--- config.mk ---
export PLATFORM = asap7
export DESIGN_NAME = ram_arbiter_flat
export DESIGN_NICKNAME = d
export VERILOG_FILES = /design/src/rtl/ram_arbiter_if.sv /design/src/rtl/ram_arbiter.sv /design/src/flat_wrapper.sv
export SDC_FILE = /design/constraint.sdc
export NUM_CORES = 1
export LEC_CHECK = 0
export BUFFER_PORTS_ARGS = -buffer_cell BUFx2_ASAP7_75t_R
export CAP_MARGIN = 0
export CORE_ASPECT_RATIO = 1.1
export CORE_MARGIN = 1
export CORE_UTILIZATION = 39
export CORNER = TC
export CTS_CLUSTER_SIZE = 30
export DETAILED_ROUTE_END_ITERATION = 6
export GPL_ROUTABILITY_DRIVEN = 1
export PLACE_DENSITY = 0.69
export SLEW_MARGIN = 30
export SYNTH_ARGS = -nofsm -noshare
export SYNTH_HDL_FRONTEND = slang
export SYNTH_SLANG_ARGS = --single-unit
--- constraint.sdc ---
# times in ps, capacitances in fF
create_clock -name clock -period 610 [get_ports clock]
set_clock_uncertainty 10 [all_clocks]
set_input_delay 91.5 -clock clock [delete_from_list [all_inputs] [get_ports clock]]
set_output_delay 91.5 -clock clock [all_outputs]
set_load 2 [all_outputs]
--- src/rtl/ram_arbiter_if.sv ---
// ram_arbiter_if: bundles the two requester ports and the shared RAM port
// used by ram_arbiter.
//   req0/req1, we0/we1, addr0/addr1, wdata0/wdata1 : requester commands
//   ack0/ack1  : one-cycle completion pulse per requester
//   rdata      : read result, valid while the matching ack is high
//   busy       : arbiter is mid-transaction
//   ram_address/ram_data/ram_wren : single-port RAM command
//   ram_q      : RAM read data, one cycle after the address
// Modports: slave = arbiter view, master = requesters + RAM view.
interface ram_arbiter_if;
  logic        req0;
  logic        req1;
  logic        we0;
  logic        we1;
  logic [4:0]  addr0;
  logic [4:0]  addr1;
  logic [15:0] wdata0;
  logic [15:0] wdata1;
  logic        ack0;
  logic        ack1;
  logic [15:0] rdata;
  logic        busy;
  logic [4:0]  ram_address;
  logic [15:0] ram_data;
  logic        ram_wren;
  logic [15:0] ram_q;

  modport slave (
    input  req0, req1, we0, we1, addr0, addr1, wdata0, wdata1, ram_q,
    output ack0, ack1, rdata, busy, ram_address, ram_data, ram_wren
  );

  modport master (
    output req0, req1, we0, we1, addr0, addr1, wdata0, wdata1, ram_q,
    input  ack0, ack1, rdata, busy, ram_address, ram_data, ram_wren
  );
endinterface

--- src/rtl/ram_arbiter.sv ---
// ram_arbiter: shares one single-port RAM between requester 0 (control unit)
// and requester 1 (loader/debug port). Each transaction walks
// IDLE -> ISSUE -> WAIT -> DONE, so an accepted request is acknowledged three
// cycles later and one transaction completes every four cycles.
// Ports:
//   clock : rising-edge clock
//   reset : synchronous, active-high
//   bus   : ram_arbiter_if.slave (requester commands, acks, rdata, busy,
//           RAM address/data/write-enable and RAM read data)
// Build option: define RAM_ARB_ROUND_ROBIN_EN to alternate the winner of
// simultaneous requests; otherwise requester 0 always wins a tie.
module ram_arbiter (
  input  logic           clock,
  input  logic           reset,
  ram_arbiter_if.slave   bus
);

  typedef enum logic [1:0] {
    IDLE  = 2'd0,
    ISSUE = 2'd1,
    WAIT  = 2'd2,
    DONE  = 2'd3
  } state_t;

  state_t      state_q, state_d;
  logic        we_q, we_d;
  logic        id_q, id_d;
  logic [4:0]  addr_q, addr_d;
  logic [15:0] wdata_q, wdata_d;
  logic [15:0] rdata_q, rdata_d;
  logic        win;

`ifdef RAM_ARB_ROUND_ROBIN_EN
  logic        last_q, last_d;

  // On a tie the requester that did not win last time goes next.
  always_comb begin
    if (bus.req0 && bus.req1) begin
      win = ~last_q;
    end else begin
      win = bus.req1;
    end
  end
`else
  // Requester 0 has fixed priority.
  always_comb begin
    win = ~bus.req0;
  end
`endif

  always_ff @(posedge clock) begin
    if (reset) begin
      state_q <= IDLE;
      we_q    <= 1'b0;
      id_q    <= 1'b0;
      addr_q  <= '0;
      wdata_q <= '0;
      rdata_q <= '0;
`ifdef RAM_ARB_ROUND_ROBIN_EN
      last_q  <= 1'b1;
`endif
    end else begin
      state_q <= state_d;
      we_q    <= we_d;
      id_q    <= id_d;
      addr_q  <= addr_d;
      wdata_q <= wdata_d;
      rdata_q <= rdata_d;
`ifdef RAM_ARB_ROUND_ROBIN_EN
      last_q  <= last_d;
`endif
    end
  end

  always_comb begin
    state_d = state_q;
    we_d    = we_q;
    id_d    = id_q;
    addr_d  = addr_q;
    wdata_d = wdata_q;
    rdata_d = rdata_q;
`ifdef RAM_ARB_ROUND_ROBIN_EN
    last_d  = last_q;
`endif
    unique case (state_q)
      IDLE: begin
        if (bus.req0 || bus.req1) begin
          state_d = ISSUE;
          id_d    = win;
          we_d    = win ? bus.we1    : bus.we0;
          addr_d  = win ? bus.addr1  : bus.addr0;
          wdata_d = win ? bus.wdata1 : bus.wdata0;
`ifdef RAM_ARB_ROUND_ROBIN_EN
          last_d  = win;
`endif
        end
      end
      ISSUE: state_d = WAIT;
      WAIT: begin
        state_d = DONE;
        // RAM data for the address issued last cycle is on ram_q now.
        if (!we_q) begin
          rdata_d = bus.ram_q;
        end
      end
      DONE:    state_d = IDLE;
      default: state_d = IDLE;
    endcase
  end

  // The latched command doubles as the RAM address/data, so these hold
  // their last value outside ISSUE; only the write strobe is gated.
  assign bus.ram_address = addr_q;
  assign bus.ram_data    = wdata_q;
  assign bus.ram_wren    = (state_q == ISSUE) && we_q;
  assign bus.ack0        = (state_q == DONE) && !id_q;
  assign bus.ack1        = (state_q == DONE) && id_q;
  assign bus.rdata       = rdata_q;
  assign bus.busy        = (state_q != IDLE);

endmodule

--- src/flat_wrapper.sv ---
// flat-port wrapper written by rule: the top's interface ports become plain ports
module ram_arbiter_flat 
  (clock, reset, bus_req0, bus_req1, bus_we0, bus_we1, bus_addr0, bus_addr1, bus_wdata0, bus_wdata1, bus_ram_q, bus_ack0, bus_ack1, bus_rdata, bus_busy, bus_ram_address, bus_ram_data, bus_ram_wren);
  ram_arbiter_if bus_i ();
  input  logic clock;
  input  logic reset;
  input wire logic [$bits(bus_i.req0)-1:0] bus_req0;
  input wire logic [$bits(bus_i.req1)-1:0] bus_req1;
  input wire logic [$bits(bus_i.we0)-1:0] bus_we0;
  input wire logic [$bits(bus_i.we1)-1:0] bus_we1;
  input wire logic [$bits(bus_i.addr0)-1:0] bus_addr0;
  input wire logic [$bits(bus_i.addr1)-1:0] bus_addr1;
  input wire logic [$bits(bus_i.wdata0)-1:0] bus_wdata0;
  input wire logic [$bits(bus_i.wdata1)-1:0] bus_wdata1;
  input wire logic [$bits(bus_i.ram_q)-1:0] bus_ram_q;
  output wire logic [$bits(bus_i.ack0)-1:0] bus_ack0;
  output wire logic [$bits(bus_i.ack1)-1:0] bus_ack1;
  output wire logic [$bits(bus_i.rdata)-1:0] bus_rdata;
  output wire logic [$bits(bus_i.busy)-1:0] bus_busy;
  output wire logic [$bits(bus_i.ram_address)-1:0] bus_ram_address;
  output wire logic [$bits(bus_i.ram_data)-1:0] bus_ram_data;
  output wire logic [$bits(bus_i.ram_wren)-1:0] bus_ram_wren;
  assign bus_i.req0 = bus_req0;
  assign bus_i.req1 = bus_req1;
  assign bus_i.we0 = bus_we0;
  assign bus_i.we1 = bus_we1;
  assign bus_i.addr0 = bus_addr0;
  assign bus_i.addr1 = bus_addr1;
  assign bus_i.wdata0 = bus_wdata0;
  assign bus_i.wdata1 = bus_wdata1;
  assign bus_i.ram_q = bus_ram_q;
  assign bus_ack0 = bus_i.ack0;
  assign bus_ack1 = bus_i.ack1;
  assign bus_rdata = bus_i.rdata;
  assign bus_busy = bus_i.busy;
  assign bus_ram_address = bus_i.ram_address;
  assign bus_ram_data = bus_i.ram_data;
  assign bus_ram_wren = bus_i.ram_wren;
  ram_arbiter u_core (.clock(clock), .reset(reset), .bus(bus_i));
endmodule
=== Word level (Yosys, flattened, before mapping) ===
Index checks and enable logic that the tools add are counted.
Widths: inputs -> output; s select.

* Eq/ne operators: 4
* Muxes and demuxes: 5
* Bitwise logic cells: 2
* Reductions and logical operators: 9

{| class="wikitable"
|+ Operators with widths
! kind !! count
|-
| $mux 16 || 1
|-
| $pmux 2 s4 || 1
|-
| $mux 5 || 1
|-
| $eq 2x2->1 const B || 2
|-
| $reduce_and 2->1 || 2
|-
| $logic_and 1x1->1 || 3
|-
| $eq 2x1->1 const B || 1
|-
| $logic_not 2->1 || 1
|-
| $mux 2 || 1
|-
| $ne 2x1->1 const B || 1
|-
| $not 1->1 || 2
|-
| $reduce_bool 2->1 || 1
|-
| $logic_not 1->1 || 1
|-
| $logic_or 1x1->1 || 1
|-
| $mux 1 || 1
|}

* Register bits after elaboration: 41
* Input port bits: 64
* Word-level logic and storage cells: 26

=== Logic depth before layout (Yosys ltp) ===
Gate-level depths: netlist of run 1.

* Depth after elaboration: 3
* Mapped depth: 5
* Gate-level depth less buffers: 3

=== Worst setup path after synthesis of run 1 ===
No wires, ideal clock.

* Path kind: reg2out
* Start point: register u_core.state_q[0]
* End point: output port bus_ack0
* Arrival time: 160.7 ps
* Required time: 508.5 ps
* Slack: 347.8 ps
* Stages on the path, launching flop included: 4
* Buffers on the path: 1
* Cells stage by stage: DFFHQNx1 > INVx2 > BUFx2 > AND3x1

* Longest elaborated chain between the ends: 2

{| class="wikitable"
|+ RTL lines
! element !! RTL line !! RTL
|-
| from (decl) || ram_arbiter.sv:25 || <nowiki>state_t state_q, state_d;</nowiki>
|-
| from (signal assigned) || ram_arbiter.sv:63 || <nowiki>state_q <= state_d;</nowiki>
|-
| $eq 2x2->1 || ram_arbiter.sv:116 || <nowiki>assign bus.ack0 = (state_q == DONE) && !id_q;</nowiki>
|-
| $logic_and 1x1->1 || ram_arbiter.sv:116 ||
|-
| to (decl) || flat_wrapper.sv:16 || <nowiki>output wire logic [$bits(bus_i.ack0)-1:0] bus_ack0;</nowiki>
|}

Every way passes these cells.

=== Worst setup path after layout of run 1 ===
* Start point: register u_core.state_q[1]
* End point: output port bus_ack0

The elaborated chain is that of the path after synthesis.

==> results of run 1 <==
[flip-flops by register name (all words and copies together) (netlist names)]
signal and count:
u_core.state_q 2, u_core.bus.ram_data 16, u_core.bus.rdata 16, u_core.bus.ram_address 5
u_core.we_q 1, u_core.id_q 1
[power breakdown]
| part | switching (uW) | internal [uW] |
|---|---|---|
| clock network | 24.9 | 23.6 |
| logic | 29.9 | 29.8 |
| registers | 6.54 | 93.6 |
| total | 61.3 | 147 |
[final timing paths]
check,start,endpoint,slack [ps],cells after the start
max,u_core.state_q[1],bus_ack0,245,3
min,u_core.bus.ram_data[5],u_core.bus.ram_data[5],47,1
max reg2reg,u_core.state_q[1],u_core.bus.ram_data[6],303,3
min reg2reg,u_core.bus.ram_data[5],u_core.bus.ram_data[5],47,1
[area by class of cell]
type | count | area [sq um] | share of cell area, %
Clock buffer | 8 | 0.8456 | 2.186
Inverter | 67 | 2.945 | 7.614
Multi-Input combinational cell | 111 | 13.14 | 33.96
Sequential cell | 41 | 11.96 | 30.91
Tap cell | 66 | 1.925 | 4.976
Timing Repair Buffer | 106 | 7.873 | 20.35
[layout by cell type (no fill, tap or decap), drive strengths merged]
cell	netlist	layout
NAND2	22	22
BUF	18	114
AOI211	22	22
INV	67	67
AO21	1	1
XOR2	1	1
OA211	40	40
OR4	16	16
AND2	2	2
OR3	2	2
AND3	4	4
DFFHQN	41	41
OAI21	1	1
[metrics by stage]
stage / setup WS [ps] / instances / total power, uW / util [%] / hold slack, ps
detailed placement: 215.0 / 389 / 162.5 / 51.00 / 47.82
CTS: 246.5 / 397 / 208.7 / 52.15 / 47.69
finish: 245.4 / 399 / 208.4 / 52.55 / 47.09
floorplan: 347.8 / 237 / 145.1 / - / 46.35
global route: 235.1 / 399 / 215.3 / 52.55 / 49.07
global placement: 222.7 / 389 / 162.3 / 51.00 / 48.18
[Yosys cell counts]
cell                  instances  area [sq um]
BUFx6f_ASAP7_75t_R            2        0.2916
INVx2_ASAP7_75t_R             1       0.05832
BUFx4f_ASAP7_75t_R            1        0.1166
BUFx3_ASAP7_75t_R             4        0.3499
OR3x1_ASAP7_75t_R             2        0.1750
OA211x2_ASAP7_75t_R          40         4.666
AOI211x1_ASAP7_75t_R         22         3.849
AO21x1_ASAP7_75t_R            1       0.08748
OAI21x1_ASAP7_75t_R           1        0.1166
AND3x1_ASAP7_75t_R            4        0.3499
AND2x2_ASAP7_75t_R            2        0.1750
XOR2x2_ASAP7_75t_R            1        0.1604
NAND2x1_ASAP7_75t_R          22         1.925
INVx1_ASAP7_75t_R            66         2.887
DFFHQNx1_ASAP7_75t_R         41         11.96
OR4x1_ASAP7_75t_R            16         1.633
BUFx2_ASAP7_75t_R            11        0.8019
[per-layer routing]
layer	GRT usage, %	share of wire [%]	up-vias
M1	-	-	979
M2	13.75	39	1104
M3	11.67	43	152
M4	3.877	12	52
M5	2.690	5.8	0
M6	0	0	0
M7	0	0	-
[cell families (layout without fill, tap and decap cells)]
group / count (synthesis) / in the layout
buffers and inverters: 85 / 181
AND/OR/NAND/NOR: 46 / 46
AO/OA/AOI/OAI: 64 / 64
XOR/XNOR: 1 / 1
flip-flops: 41 / 41
==> results by group, run 1 <==
Synth
  • Post-synthesis sequential area ratio: around two fifths
  • Total number of yosys warnings: 1
  • Share of the synthesized area in compound gates (AO/OA/AOI/OAI): slightly below 30%
  • Number of storage elements in the synthesis netlist: 41
  • Number of distinct library cell variants in the gate-level netlist after synthesis: 17
  • Netlist area before placement: 29.60 sq um
  • Synthesized netlist cell count: around 240
  • Xor-xnor portion of the synthesized cell area: less than 1%
  • Dominant combinational cell family by area after synthesis: compound AO/OA/AOI/OAI gates
  • Post-Synthesis Mean Instance Area: about 0.12 sq um
  • Net count after synthesis: 301
  • Area share of fa/ha/maj cells after synthesis: 0%
  • Synthesized-area fraction occupied by and/or/nand/nor cells: between 10% and 20%

Floorplan
  • Overall die width: roughly 10 um
  • Die Y-Extent: ~11 um
  • Die Area: 114.8 sq um
  • Initial Utilization: about two fifths
  • Standard-cell row count: 33
  • Core footprint: 73.61 sq um
  • I/O pin count: between 100 and 150

Detailed routing
  • First-iteration detailed-routing DRC count: 64
  • Total length of routed M4 wires: 73 um
  • DRT M2 WL: 235 um
  • Detailed-routing iteration count for the pre-antenna-repair pass: 4
  • Vias after detailed routing: 2287
  • Aggregate routed wire length: approximately 600 um
  • Number of nets with antenna violations after routing: 0
  • Routed wl M3: around 260 um
  • DR WL/cell: 1.504 um
  • Remaining DRCs: 0
  • Average via count per standard cell: 5.732

Timing
  • Number of hold violations in the final report: 0
  • Final-report setup violation count: 0
  • Slew Viols, Final: 0
  • Final Critical Period: approximately 360 ps
  • Headroom to the max-slew limit: between 30% and 40%
  • Fmax: about 2700 MHz
  • Post-route setup TNS: 0 ps
  • RSZ-0062 raised after global routing: false
  • Share of the cycle needed by the critical path after routing: 59.77%
  • Transition time of the tightest slew-check pin: a little over 200 ps

Flow run
  • Max-cap violations: 0

Placed design
  • Area after DPL: 37.54 sq um
  • DP Wirelength: 458.1 um
  • Final Wtd Congestion: roughly 0.53
  • I/O Buffers: approximately 100

Power
  • Peak supply drop: approximately 1.2 mV
  • LEAKAGE: 0.03074 uW
  • Pwr dens: about 5400 mW/mm^2

Clocking
  • Clock-pin slew reported for the worst setup and hold paths after clock tree synthesis: 37 ps
  • Clk Latency, worst-skew pair: 54 ps
  • Setup repair bufs after CTS: 0
  • Maximum clock insertion buffer count: 2
  • Max H-tree Level: 2
  • Clock root cell: BUFx2_ASAP7_75t_R
  • Hold-fix buffers at CTS: 0
  • Total clock buffers created by CTS: 5
  • TritonCTS clock tree: built
  • Total of cells resized after clock tree synthesis: 0
  • Number of clock sinks: 41

Critical path
  • Slowest cell delay on critical path: 114 ps
  • Critical path class: flip-flop to output pin
  • Kind of start point of the critical path: flip-flop
  • Endpoint arrival time on the critical path: between 200 and 300 ps
  • Category of cells accounting for the largest share of critical-path delay: flip-flops
  • CP Max Fanout: 22
  • Cell at the slowest stage of the critical path: DFFHQNx1_ASAP7_75t_R
  • Bufs and invs on worst path: 2
  • Kind of end point of the critical path: output pin
  • Critical-path cell list: INVx1 -> AND3x1 -> BUFx2
  • Data required time at the worst endpoint: roughly 510 ps

Finish
  • Finished Cell Area: approximately 39 sq um
  • Synthesis-to-layout area growth: 30.69%
  • NumNets Final: between 300 and 400
  • Fraction of final layout cells with drive strength greater than 1: 47.45%
  • Number of fill cells in the layout: 413
  • Number of diodes: 0

GRT
  • Global-route total usage across every layer: 6.487%
  • Maximum number of pins on one net before global-route repair: 49
  • First-pass GRT wire length: 967 um
  • Global-route congestion overflow total: 0
  • Via count of the first global-routing pass: 2249

Hold path
  • Worst hold-check path type: flip-flop to flip-flop

Status
  • Result of the run: complete, no violations
(Power assumes the default switching activity.)
==> run 2, diff against run 1 <==
ABC_AREA = 1   (was unset)
PLACE_DENSITY = 0.7   (was 0.69)
clock period = 326 ps   (was 610 ps; I/O delays follow)
==> results by group, run 2 <==
GRT
  • Global-route congestion overflow total: 0 (unchanged)
  • Maximum number of pins on one net before global-route repair: 46 (-6.1%)
  • Global-route total usage across every layer: 6.234% (-0.25 points)
  • First-pass GRT wire length: 1100 um (+14%)
  • Via count of the first global-routing pass: 2570 (+14%)

Finish
  • Finished Cell Area: 44.59 sq um (+15%)
  • Leading cell types in the layout, fill and taps excluded: BUFx2_ASAP7_75t_R, INVx1_ASAP7_75t_R, OAI21x1_ASAP7_75t_R
  • Synthesis-to-layout area growth: 25.33%
  • NumNets Final: 460 (+16%)
  • Number of diodes: 0 (unchanged)
  • Fraction of final layout cells with drive strength greater than 1: 37.12% (-10 points)
  • Number of fill cells in the layout: 491 (+19%)
  • Most common cell after layout, fill and taps aside: BUFx2_ASAP7_75t_R

Power
  • LEAKAGE: 0.03509 uW (+14%)
  • Part of the total power dissipated in combinational logic: 34.9% (+6.2 points)
  • Peak supply drop: 2.330 mV (+89%)
  • Switching fraction of total power: 35.60% (+6.2 points)
  • Pwr dens: 8332 mW/mm^2 (+55%)
  • Design internal power: 239.2 uW (+63%)
  • Sequential cell fraction of total power: 46.4% (-1.6 points)
  • Share of total power in the clock network: 18.7% (-4.6 points)
  • Net switching power: 132.2 uW (+120%)

Hold path
  • Worst hold-check path type: input pin to flip-flop

Placed design
  • DP Wirelength: 508.3 um (+11%)
  • I/O Buffers: 104 (unchanged)
  • Area after DPL: 43.89 sq um (+17%)
  • Final Wtd Congestion: 0.5179 (-1.5%)

Detailed routing
  • Remaining DRCs: 0 (unchanged)
  • Vias after detailed routing: 2437 (+6.6%)
  • Aggregate routed wire length: 629 um (+4.8%)
  • Number of nets with antenna violations after routing: 0 (unchanged)
  • DR WL/cell: 1.344 um (-11%)
  • Average via count per standard cell: 5.207 (-9.2%)
  • First-iteration detailed-routing DRC count: 15 (-77%)
  • Detailed-routing iteration count for the pre-antenna-repair pass: 2 (-2)

Critical path
  • Bufs and invs on worst path: 2 (unchanged)
  • Kind of end point of the critical path: output pin
  • Slowest cell delay on critical path: 68 ps (-46 ps)
  • Category of cells accounting for the largest share of critical-path delay: buffers and inverters
  • Critical path class: flip-flop to output pin
  • Endpoint arrival time on the critical path: 255 ps (-8 ps)
  • Data required time at the worst endpoint: 267 ps (-241 ps)
  • CP Max Fanout: 20 (-9.1%)
  • Critical-path cell list: BUFx3 -> OR2x2 -> NOR2x1 -> BUFx2
  • Cell at the slowest stage of the critical path: DFFHQNx1_ASAP7_75t_R
  • Kind of start point of the critical path: flip-flop

Status
  • Result of the run: complete, no violations

Synth
  • Net count after synthesis: 360 (+20%)
  • Synth area leader: DFFHQNx1_ASAP7_75t_R
  • Post-synthesis sequential area ratio: 33.61% (-6.8 points)
  • Share of async-settable or async-resettable flops after synthesis: 0% (unchanged)
  • Post-Synthesis Mean Instance Area: 0.1202 sq um (-3.8%)
  • Flip-flop cell with the highest count after synthesis: DFFHQNx1_ASAP7_75t_R
  • Synthesized netlist cell count: 296 (+25%)
  • Netlist area before placement: 35.58 sq um (+20%)
  • Cell with the most instances after synthesis: INVx1_ASAP7_75t_R
  • Total number of yosys warnings: 1 (unchanged)
  • Synth cell count leaders: INVx1_ASAP7_75t_R, OAI21x1_ASAP7_75t_R, DFFHQNx1_ASAP7_75t_R, NAND2x1_ASAP7_75t_R, NOR2x1_ASAP7_75t_R
  • Number of storage elements in the synthesis netlist: 41 (unchanged)
  • Number of distinct library cell variants in the gate-level netlist after synthesis: 16 (-1)
  • Synth top area cells: DFFHQNx1_ASAP7_75t_R, OAI21x1_ASAP7_75t_R, NOR2x2_ASAP7_75t_R
  • Area share of the leading cell type in the synthesized netlist: 33.61% (-6.8 points)

Floorplan
  • Core footprint: 88.18 sq um (+20%)
  • Die Area: 133.5 sq um (+16%)
  • Standard-cell row count: 36 (+9.1%)
  • Initial Utilization: 40.34% (+0.14 points)
  • Die Y-Extent: 12.02 um (+7.9%)
  • Overall die width: 11.11 um (+7.8%)
  • I/O pin count: 105 (unchanged)

Timing
  • Transition time of the tightest slew-check pin: 154.4 ps (-47.12 ps)
  • Headroom to the max-slew limit: 51.74% (+15 points)
  • Number of hold violations in the final report: 0 (unchanged)
  • Final Critical Period: approximately 310 ps
  • Post-route setup TNS: 0 ps (unchanged)
  • RSZ-0062 raised after global routing: false
  • Slew Viols, Final: 0 (unchanged)
  • Fmax: between 3000 and 4000 MHz
  • Share of the cycle needed by the critical path after routing: a little over nine tenths
  • Final-report setup violation count: 0 (unchanged)

Clocking
  • Clock-pin slew reported for the worst setup and hold paths after clock tree synthesis: 36 ps (about the same)
  • TritonCTS clock tree: built
  • Clk Latency, worst-skew pair: 53 ps (about the same)
  • Maximum clock insertion buffer count: 2 (unchanged)
  • Hold-fix buffers at CTS: 0 (unchanged)
  • Total clock buffers created by CTS: 5 (unchanged)
  • Clock root cell: BUFx2_ASAP7_75t_R
  • Setup repair bufs after CTS: 0 (unchanged)
  • Total of cells resized after clock tree synthesis: 0 (unchanged)
  • Number of clock sinks: 41 (unchanged)
  • Max H-tree Level: 2 (unchanged)

Flow run
  • Max-cap violations: 0 (unchanged)
## run 2: changes by cell type in the layout (fill, tap and decap cells not counted), moves of 3 or more
cell	previous run	this run
NOR2x2_ASAP7_75t_R	0	23
BUFx3_ASAP7_75t_R	0	3
AOI211x1_ASAP7_75t_R	22	1
NOR2x1_ASAP7_75t_R	0	28
INVx1_ASAP7_75t_R	66	62
OR4x1_ASAP7_75t_R	16	0
AOI21x1_ASAP7_75t_R	0	16
OAI21x1_ASAP7_75t_R	1	60
OA211x2_ASAP7_75t_R	40	0
NAND2x1_ASAP7_75t_R	22	38
NAND2x2_ASAP7_75t_R	0	3
## run 2: kinds of logic (layout without fill, tap and decap cells)
group | Yosys count | after routing | synth area share, %
AOI/OAI and AO/OA | 78 | 78 | 25.66
and+or+nand+nor | 95 | 95 | 27.62
buffers and inverters | 82 | 182 | 13.11
DFF | 41 | 41 | 33.61
## run 2: path summary, 6_finish.rpt
check / start / to / slack [ps] / cells after the start
setup / recovery: u_core.state_q[1] / bus_ack1 / 12 / 4
setup reg to reg: u_core.state_q[0] / u_core.bus.ram_data[15] / 62 / 5
hold / removal: bus_ram_q[0] / u_core.bus.rdata[0] / 4 / 3
hold reg to reg: u_core.bus.rdata[10] / u_core.bus.rdata[10] / 52 / 3
## run 2: layout make-up
type | count | area [sq um] | share of cell area, %
multi-input cells | 173 | 18.95 | 42.51
flip-flops and latches | 41 | 11.96 | 26.81
repair buffers | 110 | 8.136 | 18.25
inverters | 65 | 2.887 | 6.475
well taps | 72 | 2.100 | 4.709
clock buffers | 7 | 0.5540 | 1.243
## run 2: per-stage QoR
stage	util, %	std cells	hold slack [ps]	worst slack (ps)	total power, uW
CTS	50.40	466	1.661	8.971	376.4
global placement	49.77	459	52.73	67.09	309.4
finish	50.56	468	3.588	12.48	371.5
floorplan	-	296	48.12	90.68	280.7
global route	50.56	468	0.3030	0.3225	386.8
detailed placement	49.77	459	53.23	64.01	310.4
## run 2: worst reg2reg max path: cells and delay by family, from the launching register on
kind,cells,stage delay (ps)
DFF,1,79
buffers and inverters,1,15
and+or+nand+nor,4,147
## run 2: per-layer routing
metal / global-route usage, % / routed length, um / vias to the layer above
M3: 12.11 / 285 / 130
M5: 2.635 / 42 / 0
M7: 0 / 0 / -
M4: 4.110 / 82 / 50
M2: 11.82 / 219 / 1172
M6: 0 / 0 / 0
M1: - / - / 1085
## run 2: power by group through the flow
| stage | logic, uW | registers [uW] | clock network (uW) |
|---|---|---|---|
| final | 130 | 172 | 69.6 |
| after global routing | 138 | 173 | 75.7 |
| after CTS | 132 | 172 | 72.4 |
| after detailed placement | 131 | 179 | 0 |
| after global placement | 130 | 179 | 0 |
| after floorplan | 102 | 179 | 0 |
